[src/rtl/bin2bcd_pkg.sv]
// Shared types and helpers for the sequential binary-to-BCD converter.
// Optional leading-zero blanking output is enabled by BIN2BCD_BLANK_EN.
package bin2bcd_pkg;

  typedef enum logic [1:0] {
    IDLE  = 2'd0,
    SHIFT = 2'd1,
    DONE  = 2'd2
  } state_e;

  localparam int BCD_DIGIT_W = 4;

  // Decimal digits needed to hold 2**width-1.
  function automatic int min_digits(input int width);
    longint v;
    int     d;
    v = (longint'(1) << width) - 1;
    d = 1;
    v = v / 10;
    while (v > 0) begin
      v = v / 10;
      d = d + 1;
    end
    return d;
  endfunction

endpackage

[src/rtl/bcd_adjust_digit.sv]
// Double-dabble correction for one BCD digit: add 3 when the digit is >= 5.
// Purely combinational; one instance per output digit.
module bcd_adjust_digit (
  input  logic [3:0] d_i,
  output logic [3:0] d_o
);

  assign d_o = (d_i >= 4'd5) ? d_i + 4'd3 : d_i;

endmodule

[src/rtl/bin2bcd_seq.sv]
// Sequential shift-and-add-3 binary-to-BCD converter, one bit per clock.
// Define BIN2BCD_BLANK_EN to add the out_blank leading-zero mask output.
module bin2bcd_seq
  import bin2bcd_pkg::*;
#(
  parameter int WIDTH  = 6,
  parameter int DIGITS = 2
) (
  input  logic                          clk,
  input  logic                          rst,
  input  logic                          in_valid,
  output logic                          in_ready,
  input  logic [WIDTH-1:0]              in_bin,
  output logic                          out_valid,
  input  logic                          out_ready,
  output logic [BCD_DIGIT_W*DIGITS-1:0] out_bcd,
  output logic                          busy
`ifdef BIN2BCD_BLANK_EN
  ,
  output logic [DIGITS-1:0]             out_blank
`endif
);

  localparam int BW = BCD_DIGIT_W * DIGITS;
  localparam int CW = $clog2(WIDTH + 1);

  if (DIGITS < min_digits(WIDTH)) begin : g_digits_chk
    $fatal(1, "bin2bcd_seq: DIGITS too small for WIDTH");
  end

  state_e          state_q, state_d;
  logic [CW-1:0]   cnt_q, cnt_d;
  logic [WIDTH-1:0] bin_q, bin_d;
  logic [BW-1:0]   bcd_q, bcd_d;
  logic [BW-1:0]   adj;

  for (genvar g = 0; g < DIGITS; g++) begin : g_adj
    bcd_adjust_digit u_adj (
      .d_i (bcd_q[g*BCD_DIGIT_W +: BCD_DIGIT_W]),
      .d_o (adj[g*BCD_DIGIT_W +: BCD_DIGIT_W])
    );
  end

  always_comb begin
    state_d = state_q;
    cnt_d   = cnt_q;
    bin_d   = bin_q;
    bcd_d   = bcd_q;
    unique case (state_q)
      IDLE: begin
        if (in_valid) begin
          bin_d   = in_bin;
          bcd_d   = '0;
          cnt_d   = CW'(WIDTH);
          state_d = SHIFT;
        end
      end
      SHIFT: begin
        // {adjusted BCD, bin} shifted left by one, bin MSB enters BCD LSB
        bcd_d = BW'(adj << 1) | BW'(bin_q[WIDTH-1]);
        bin_d = WIDTH'(bin_q << 1);
        cnt_d = cnt_q - CW'(1);
        if (cnt_q == CW'(1)) state_d = DONE;
      end
      DONE: begin
        if (out_ready) state_d = IDLE;
      end
      default: state_d = IDLE;
    endcase
  end

  always_ff @(posedge clk) begin
    if (rst) begin
      state_q <= IDLE;
      cnt_q   <= '0;
      bin_q   <= '0;
      bcd_q   <= '0;
    end else begin
      state_q <= state_d;
      cnt_q   <= cnt_d;
      bin_q   <= bin_d;
      bcd_q   <= bcd_d;
    end
  end

`ifdef BIN2BCD_BLANK_EN
  logic [DIGITS-1:0] blank_q, blank_d;
  logic              zero_above;

  always_comb begin
    blank_d    = blank_q;
    zero_above = 1'b1;
    if (state_q == SHIFT && cnt_q == CW'(1)) begin
      for (int i = DIGITS - 1; i >= 0; i--) begin
        zero_above = zero_above &&
                     (bcd_d[i*BCD_DIGIT_W +: BCD_DIGIT_W] == '0);
        blank_d[i] = zero_above;
      end
      blank_d[0] = 1'b0;
    end
  end

  always_ff @(posedge clk) begin
    if (rst) blank_q <= '0;
    else     blank_q <= blank_d;
  end

  assign out_blank = blank_q;
`endif

  assign in_ready  = (state_q == IDLE);
  assign busy      = (state_q == SHIFT);
  assign out_valid = (state_q == DONE);
  assign out_bcd   = bcd_q;

endmodule

[config.mk]
export PLATFORM = asap7
export DESIGN_NAME = bin2bcd_seq
export DESIGN_NICKNAME = d
export VERILOG_FILES = /design/src/rtl/bin2bcd_pkg.sv /design/src/rtl/bcd_adjust_digit.sv /design/src/rtl/bin2bcd_seq.sv
export SDC_FILE = /design/constraint.sdc
export NUM_CORES = 1
export LEC_CHECK = 0
export ABC_AREA = 1
export BUFFER_PORTS_ARGS = -buffer_cell BUFx2_ASAP7_75t_R
export CORE_MARGIN = 1.5
export CORE_UTILIZATION = 45
export CORNER = BC
export DETAILED_ROUTE_END_ITERATION = 10
export HOLD_SLACK_MARGIN = 5.0
export PLACE_DENSITY = 0.65
export SETUP_SLACK_MARGIN = 30.0
export SYNTH_ARGS = -nofsm -noshare
export SYNTH_HDL_FRONTEND = slang
export SYNTH_SLANG_ARGS = --single-unit
[constraint.sdc]
# times in ps, capacitances in fF
create_clock -name clk -period 370 [get_ports clk]
set_input_delay 18.5 -clock clk [delete_from_list [all_inputs] [get_ports clk]]
set_output_delay 18.5 -clock clk [all_outputs]
set_load 2 [all_outputs]
==> reports/results.txt, run 1 <==
CTS buffer count: 3
Max Cap Violations: 0
Synth area leader: DFFHQNx1
Seq cells post-synth: 19
RePlAce Congestion: 0.4910
status: complete, no violations
fmax: 5530 MHz
Ys Warns: 1
crit path buf inv count: 2
routed wire length: 270 microns
final hold vios: 0
mapped cell area: 16.21 sq um
syn avg cell area: 0.1257 sq um
DRT iter0 DRCs: 26
Setup TNS: 0 ps
Clock transition at path regs: 27 ps
largest net degree at the start of global routing: 19
RSZ-0062 raised after global routing: no
design area: 18.84 sq um
DRC errors left: 0
reg2reg start: state_q[1]
CTS H-tree lvls: 1
grt total ovfl: 0
PortBufs: 20
Horiz. Die Dim: 9.002 microns
num ports: 21
slack of the worst reg-to-reg path: 189 ps
Setup Crit Path Kind: reg -> reg
Critical Path Sink Type: flip-flop
Max IR drop VDD: 2.301 mV
M3 wire len: 126 microns
Die Y: 9.002 microns
DR pass1 iterations: 2
simple-gate share of the synthesized area: 0.2095
CTS max path bufs: 2
CTS tree: built
DP HPWL: 208.5 microns
final net count: 159
Die ar.: 81.04 sq um
core area: 33.68 sq um
most common cell in the synthesized netlist: AOI21x1
sequential area share after synthesis: 0.3417
share of layout cells above drive strength 1: 0.2973
Tmin final: 180.8 ps
post-synthesis xor/xnor area fraction: 0.009892
vias in the first global route: 1049
share of the synthesized area in the top cell type: 0.3417
largest family of logic cells by synthesized area: compound AO/OA/AOI/OAI gates
wire per inst: 1.421 microns
Worst-Skew Late Latency: 35 ps
vias per cell: 5.621
clk_skew: 3.471 ps
Syn Inst Count: 129
first-pass GRT wire length: 461 microns
max-slew violations: 0
Post-CTS Setup Inserts: 0
overall power consumption: 0.1974 mW
WP data required: 394 ps
CP Cell Sequence: INVx4 > AOI21x1 > INVx3 > AO21x1 > AOI21x1
Static Leak: 10.36 nW
Adder-Cell Fraction of Synth Area: 0
Setup-failing EPs final: 0
Root Driver: BUFx2
row count: 21
slew margin rel.: 0.7568
hold path start: in_bin[0]
largest stage delay on the critical path: 51 ps
Final period util: 0.4888
pwr dens: 10480 nW/um^2
Placed Instance Area: 18.24 sq um
Vias: 1068
crit path max-delay cell type: DFFHQNx1
cells on worst reg2reg path: 5
Sink Count: 19
synth top area cells: DFFHQNx1 (34%), AOI21x1 (17%), NAND2x1 (11%)
crit-path max FO: 14
Slew @ Worst Pin: 77.84 ps
Hold/Removal Path Class: in -> reg
Synth-to-Final Area Change: 16.19%
Compound-Gate Fraction of Synth Area: 0.3381
number of diodes: 0
worst r2r dst: bin_q[5]
DRT antenna net count: 0
top layer in use: M5
Synthesized Nets: 139
critical path startpoint category: flip-flop
All-Layer GR Usage: 0.04504
Hold Path Depth: 4
Starting Density: 0.4814
M4 WL: 25 microns
Post-synth top flop: DFFHQNx1
M2 WL: 108 microns
distinct cell type count after synthesis: 25
critical path arrival: 204 ps
end of the worst hold path: bin_q[0]
cell mode on critical path: AOI21x1
FFs w/ async S/R, synth: 0
critical path's top delay family: compound AO/OA/AOI/OAI gates
most frequent cells after synthesis: AOI21x1 (23), NAND2x1 (21), DFFHQNx1 (19), INVx1 (16), OA21x2 (8)
[metal layers]
layer	global-route usage	up-vias
M5	0.01824	0
M7	0	-
M3	0.08366	39
M2	0.09716	562
M1	-	458
M6	0	0
M4	0.02275	9
[sequential cells by signal, summed over array words and instances, names as in the netlist]
| name | count |
|---|---|
| state_q | 2 |
| bin_q | 6 |
| cnt_q | 3 |
| out_bcd | 8 |
[kinds of logic after synthesis]
kind of cell / after synthesis
compound gates: 48
flops: 19
buf+inv: 27
xor+xnor: 1
simple gates: 34
[area by class of cell]
type                    count  area (sq um)
clock buffers               4        0.4520
fillers                   198         14.84
inverters                  20        0.9769
multi-input cells          83         9.040
flip-flops and latches     19         5.540
well taps                  42         1.225
repair buffers             22         1.604
[worst max path at each step]
stage,start,end,cells past startpoint
final,state_q[1],bin_q[5],5
after floorplan,state_q[1],bin_q[2],6
after global routing,state_q[1],bin_q[4],5
after CTS,state_q[1],bin_q[3],5
after global placement,state_q[1],bin_q[4],5
after detailed placement,state_q[1],bin_q[5],5
[report_power, final]
part	leakage (nW)	total, mW	internal (mW)	switching [mW]
combinational	6.91	0.0500	0.0209	0.0290
sequential	3.08	0.0924	0.0864	0.00602
clock	0.359	0.0551	0.0293	0.0258
[what timing repair did]
action | in CTS | in global routing
endpoints found under the hold margin | 2 | 0
hold buffers | 2 | 0
gates resized for setup | 0 | 0
[per-stage QoR]
step / cells / hold slack [ps] / util / worst slack (ps)
after floorplan: 129 / 20.82 / - / 206.9
after global placement: 184 / 35.41 / 0.5416 / 198.4
after detailed placement: 184 / 35.34 / 0.5416 / 196.6
after CTS: 190 / 7.248 / 0.5593 / 191.2
after global routing: 190 / 7.152 / 0.5593 / 183.1
final: 190 / 7.347 / 0.5593 / 189.2
[worst min-delay path: cells and delay by family]
kind | cells | cell delay (ps)
compound gates | 1 | 7
simple gates | 1 | 6
buf+inv | 2 | 24
[cell usage in the layout, fill, tap and decap left out, drive strengths merged]
master  count
INV        20
BUF        26
NOR3        2
NAND3       3
AOI22       3
DFFHQN     19
OA21        8
AND3        2
AOI21      23
NOR2        4
OA22        1
OAI21       5
AOI211      1
OA211       1
XOR2        1
AND2        2
AO21        6
NAND2      21
No activity file was read; power rests on OpenSTA's default activity.
==> inputs of run 2 (changes only) <==
- ABC_AREA: 1 -> 0
- PLACE_DENSITY: 0.65 -> 0.66
- clock period: 370 -> 180 ps (I/O delays scaled with it)
==> run 2 against run 1 <==
Compared with the run above:
- design area is 6.3% higher
- clock skew is 0.42 ps lower
- global-route usage is 0.33 points higher
- hold slack better by 4.5 ps
- final cell count is 4.7% higher
- via count is 13% higher
- sequential cell count stayed put
==> reports/results.txt, run 2 <==
status: complete, no violations
Critical Path End: busy
Static Leak: 12.70 nW (+23%)
num ports: 21 (unchanged)
Worst-Skew Late Latency: 35 ps (about the same)
Ys Warns: 1 (unchanged)
largest stage delay on the critical path: 51 ps (about the same)
Syn Inst Count: 112 (-13%)
vias in the first global route: 1188 (+13%)
critical path startpoint category: flip-flop
DR pass1 iterations: 2 (unchanged)
FF/Latch Area: 5.555 sq um (+0.26%)
number of diodes: 0 (unchanged)
mapped cell area: 14.71 sq um (-9.3%)
FFs w/ async S/R, synth: 0 (unchanged)
share of the synthesized area in the top cell type: 0.3766 (+0.03488)
CP Cell Sequence: BUFx6f > NAND2x2 > BUFx6f > INVx2 > BUFx3
Post-synth top flop: DFFHQNx1
cell mode on critical path: BUFx6f
DRT antenna net count: 0 (unchanged)
M2 WL: 124 microns (+15%)
Vias: 1203 (+13%)
Final period util: 0.8402
critical path arrival: 142 ps (-62 ps)
Max IR drop VDD: 11.43 mV (+400%)
Slew @ Worst Pin: 50.29 ps (-27.55 ps)
Seq cells post-synth: 19 (unchanged)
Synth area leader: DFFHQNx1
Root Driver: BUFx2
clock share of power: 0.265 (-0.014)
M4 WL: 15 microns (-40%)
max-slew violations: 0 (unchanged)
Synth-to-Final Area Change: 36.08%
slew margin rel.: 0.8428 (+0.08608)
CTS H-tree lvls: 1 (unchanged)
Starting Density: 0.4805 (-0.0009146)
most common cell in the synthesized netlist: DFFHQNx1
slack of the worst reg-to-reg path: 32 ps (-157 ps)
multi-input logic area: 7.902 sq um (-13%)
Layout fillers: 167 (-16%)
core area: 30.62 sq um (-9.1%)
register share of total power: 0.440 (-0.028)
reg2reg start: state_q[0]
crit path max-delay cell type: DFFHQNx2
syn avg cell area: 0.1313 sq um (+4.5%)
worst r2r dst: bin_q[2]
clk_skew: 3.050 ps (-0.4219 ps)
share of layout cells above drive strength 1: 0.5220 (+0.2247)
Setup crit start: state_q[1]
first-pass GRT wire length: 497 microns (+7.8%)
Critical Path Sink Type: primary output
commonest non-fill, non-tap cell in the layout: BUFx2
final hold vios: 0 (unchanged)
CTS buffer count: 3 (unchanged)
M3 wire len: 145 microns (+15%)
Sink Count: 19 (unchanged)
Setup TNS: 0 ps (unchanged)
switching pwr: 0.1235 mW (+100%)
CTS tree: built
pwr dens: 21500 nW/um^2 (+110%)
fmax: 6612 MHz
CTS max path bufs: 2 (unchanged)
crit-path max FO: 3 (-11)
Die ar.: 75.99 sq um (-6.2%)
Gate power share: 0.295 (+0.042)
switch share: 0.2868 (-0.02140)
RSZ-0062 raised after global routing: yes
DRT iter0 DRCs: 8 (-69%)
pre-CTS setup slack: 25.97 ps (-170.7 ps)
Die Y: 8.717 microns (-3.2%)
WP data required: 171 ps (-223 ps)
Tmin final: 151.2 ps
PortBufs: 20 (unchanged)
final hold slack: 11.84 ps (+4.489 ps)
row count: 20 (-4.8%)
wire per inst: 1.513 microns (+6.4%)
most frequent cells after synthesis: DFFHQNx1 (19), INVx1 (16), OA21x2 (10), AO21x1 (8), AO32x1 (7)
overall power consumption: 0.4304 mW (+120%)
routed wire length: 301 microns (+11%)
All-Layer GR Usage: 0.04833 (+0.003290)
Max Cap Violations: 0 (unchanged)
Hold/Removal Path Class: in -> reg
Synthesized Nets: 122 (-12%)
sequential area share after synthesis: 0.3766 (+0.03488)
synth top area cells: DFFHQNx1 (38%), OA21x2 (6.9%), AO32x1 (5.6%)
setup ws final: 28.77 ps (-160.4 ps)
max FFs per register: 8 (unchanged)
DP HPWL: 214.8 microns (+3.0%)
cells on worst reg2reg path: 5 (unchanged)
vias per cell: 6.045 (+7.5%)
distinct cell type count after synthesis: 23 (-8.0%)
grt total ovfl: 0 (unchanged)
largest net degree at the start of global routing: 12 (-7)
final net count: 170 (+6.9%)
Internal Power: 0.3069 mW (+120%)
Clock transition at path regs: 25 ps (-2 ps)
DRC errors left: 0 (unchanged)
Setup-failing EPs final: 0 (unchanged)
RePlAce Congestion: 0.4803 (-2.2%)
Setup Crit Path Kind: reg -> out
most frequent cells in the layout: BUFx2 (34), DFFHQNx1 (18), INVx1 (14)
Horiz. Die Dim: 8.717 microns (-3.2%)
## run 2: cell families after synthesis
| group | count (synthesis) | share of synthesized area |
|---|---|---|
| xor+xnor | 1 | 0.01090 |
| simple gates | 27 | 0.1645 |
| flops | 19 | 0.3766 |
| buf+inv | 23 | 0.1051 |
| compound gates | 42 | 0.3429 |
## run 2: routing by layer
metal	track usage	part of all wire	vias to the layer above
M7	0	0	-
M6	0	0	0
M5	0.02148	0.050	0
M4	0.01058	0.050	18
M3	0.09711	0.48	47
M2	0.1055	0.41	645
M1	-	-	493
## run 2: layout make-up
class                           instances  share of cell area
Timing Repair Buffer                   48              0.1988
Tap cell                               40             0.05827
Multi-Input combinational cell         70              0.3948
Sequential cell                        19              0.2775
Clock buffer                            4             0.02258
Inverter                               18             0.04807
## run 2: worst min-delay path by stage
stage | start | endpoint | slack [ps] | cells past startpoint
floorplan | in_bin[1] | bin_q[1] | 17 | 2
global placement | in_bin[4] | bin_q[4] | 31 | 3
detailed placement | in_bin[4] | bin_q[4] | 31 | 3
CTS | in_bin[0] | bin_q[0] | 13 | 4
global route | in_bin[0] | bin_q[0] | 13 | 4
finish | in_bin[2] | bin_q[2] | 12 | 5
## run 2: power groups by stage
stage               clock network [mW]  registers [mW]  logic, mW
global placement                     0           0.195     0.0922
detailed placement                   0           0.196     0.0931
CTS                              0.114           0.189      0.115
finish                           0.114           0.189      0.127
floorplan                            0           0.194     0.0806
global route                     0.118           0.190      0.132
## run 2: timing repair
item	CTS	global route
pin swaps	1	4
setup buffers	7	4
hold buffers	13	0
gates cloned	0	0
endpoints found under the hold margin	9	0
setup endpoints to repair	7	9
resized for setup	7	10
## run 2: worst max-delay path: cells and delay by family, from the launching register on
family	cells	cell delay, ps
flip-flops	1	51
buffers and inverters	4	46
AND/OR/NAND/NOR	1	10
## run 2: stage by stage
step	utilization	cells	area, sq um
floorplan	-	112	14.71
global placement	0.5567	171	17.04
detailed placement	0.5567	171	17.04
CTS	0.6310	195	19.32
global route	0.6538	199	20.02
finish	0.6538	199	20.02
==> inputs of run 3 (changes only) <==
- clock period: 180 -> 140 ps (I/O delays scaled with it)
==> run 3 against run 2 <==
Compared with the run above:
- the flow now finishes with violations (negative setup slack)
- via count rose by 8.8%
- routed wire length up 13%
- first-iteration DRC count rose by 13%
- largest cell class unchanged
==> reports/results.txt, run 3 (synthesis results as in run 2) <==
DRT antenna net count: 0 (unchanged)
RSZ-0062 raised after global routing: yes
Hold/Removal Path Class: in -> reg
wire per inst: 1.534 microns (+1.4%)
setup ws final: -11.73 ps (-40.50 ps)
CTS tree: built
Clock transition at path regs: 28 ps (+3 ps)
DRC errors left: 0 (unchanged)
reg2reg start: state_q[1]
critical path startpoint category: flip-flop
Die Y: 8.717 microns (unchanged)
status: finished with violations
largest net degree at the start of global routing: 13 (+1)
vias per cell: 5.923 (-2.0%)
DRT iter0 DRCs: 9 (+1)
PortBufs: 20 (unchanged)
critical path arrival: 180 ps (+38 ps)
All-Layer GR Usage: 0.05658 (+0.008248)
Slew @ Worst Pin: 34.40 ps (-15.90 ps)
critical path's top delay family: flip-flops
CTS max path bufs: 2 (unchanged)
clk_skew: 3.137 ps (+0.08694 ps)
final hold slack: 5.864 ps (-5.972 ps)
Vias: 1309 (+8.8%)
pwr dens: 27360 nW/um^2 (+27%)
first-pass GRT wire length: 572 microns (+15%)
CTS buffer count: 3 (unchanged)
Worst-Skew Late Latency: 36 ps (about the same)
CTS H-tree lvls: 1 (unchanged)
Max Cap Violations: 0 (unchanged)
most frequent cells in the layout: BUFx3 (38), BUFx2 (24), DFFHQNx1 (14)
Horiz. Die Dim: 8.717 microns (unchanged)
grt total ovfl: 0 (unchanged)
hold path start: rst
commonest non-fill, non-tap cell in the layout: BUFx3
crit-path max FO: 7 (+4)
largest stage delay on the critical path: 54 ps (+4 ps)
slew margin rel.: 0.8925 (+0.04968)
core area: 30.62 sq um (unchanged)
Synth-to-Final Area Change: 55.01%
num ports: 21 (unchanged)
Setup-failing EPs final: 16 (+16)
DP HPWL: 207.6 microns (-3.4%)
crit path buf inv count: 2 (-2)
cell mode on critical path: BUFx3
Setup crit start: state_q[1]
fmax: 6591 MHz
DR pass1 iterations: 4 (+2)
overall power consumption: 0.6239 mW (+45%)
Starting Density: 0.4805 (unchanged)
CP Cell Sequence: BUFx3 > BUFx3 > AND3x4 > AND4x1 > AO21x2
Final period util: 1.084
Critical Path Sink Type: flip-flop
WP data required: 169 ps (-2 ps)
Tmin final: 151.7 ps
Sink Count: 19 (unchanged)
max FFs per register: 8 (unchanged)
crit path max-delay cell type: DFFHQNx2
max-slew violations: 0 (unchanged)
Setup Crit Path Kind: reg -> reg
vias in the first global route: 1264 (+6.4%)
final net count: 192 (+13%)
failing checks: negative setup slack
Root Driver: BUFx2
Max IR drop VDD: 20.34 mV (+78%)
final core utilization: 0.7448 (+0.09095)
routed wire length: 339 microns (+13%)
Static Leak: 17.02 nW (+34%)
share of layout cells above drive strength 1: 0.6298 (+0.1078)
RePlAce Congestion: 0.4971 (+3.5%)
row count: 20 (unchanged)
final hold vios: 0 (unchanged)
number of diodes: 0 (unchanged)
Die ar.: 75.99 sq um (unchanged)
[run 3: cell types whose count changed in the layout (fill, tap and decap cells not counted), sizes merged]
cell and change:
BUF +22
[run 3: stage by stage]
| step | instance area [sq um] | worst slack [ps] | setup TNS [ps] | instances |
|---|---|---|---|---|
| after detailed placement | 17.58 | -2.731 | -2.731 | 175 |
| after global placement | 17.58 | -1.100 | -1.100 | 175 |
| after floorplan | 14.84 | 1.096 | 0 | 112 |
| final | 22.80 | -11.73 | -92.91 | 221 |
| after CTS | 22.25 | -8.894 | -68.65 | 217 |
| after global routing | 22.80 | -14.40 | -155.6 | 221 |
[run 3: final timing paths]
path / to / slack (ps) / cells after the start
worst max-delay path: out_bcd[3] / -12 / 5
worst min-delay path: bin_q[2] / 6 / 4
worst max register to register: out_bcd[3] / -12 / 5
worst min register to register: bin_q[2] / 42 / 1
[run 3: layout make-up]
cell class	count	area, sq um
clock buffers	4	0.6561
fillers	137	7.815
inverters	18	1.006
multi-input cells	70	7.902
flip-flops and latches	19	5.613
well taps	40	1.166
repair buffers	70	6.459
[run 3: power by group]
group	internal, mW	switching (mW)	leakage (nW)
registers	0.227	0.0170	3.31
logic	0.106	0.0758	13.1
clock network	0.124	0.0739	0.587
total	0.457	0.167	17.0
[run 3: metal layers]
layer | up-vias | wire (microns) | track usage
M1 | 537 | - | -
M2 | 687 | 126 | 0.1147
M5 | 0 | 8 | 0.01343
M4 | 14 | 31 | 0.02697
M6 | 0 | 0 | 0
M3 | 71 | 172 | 0.1188
M7 | - | 0 | 0
[run 3: worst reg2reg max path, stage by stage, from the launching register on]
cell	delay (ps)
DFFHQNx2	54
BUFx3	19
BUFx3	13
AND3x4	22
AND4x1	24
AO21x2	13
[run 3: repair_timing]
item / CTS / global route
setup buffers: 26 / 4
hold endpoints to repair: 12 / 0
cloned: 0 / 0
hold buffers: 12 / 0
endpoints found under the setup margin: 30 / 30
pin swaps: 15 / 4
resized for setup: 30 / 5
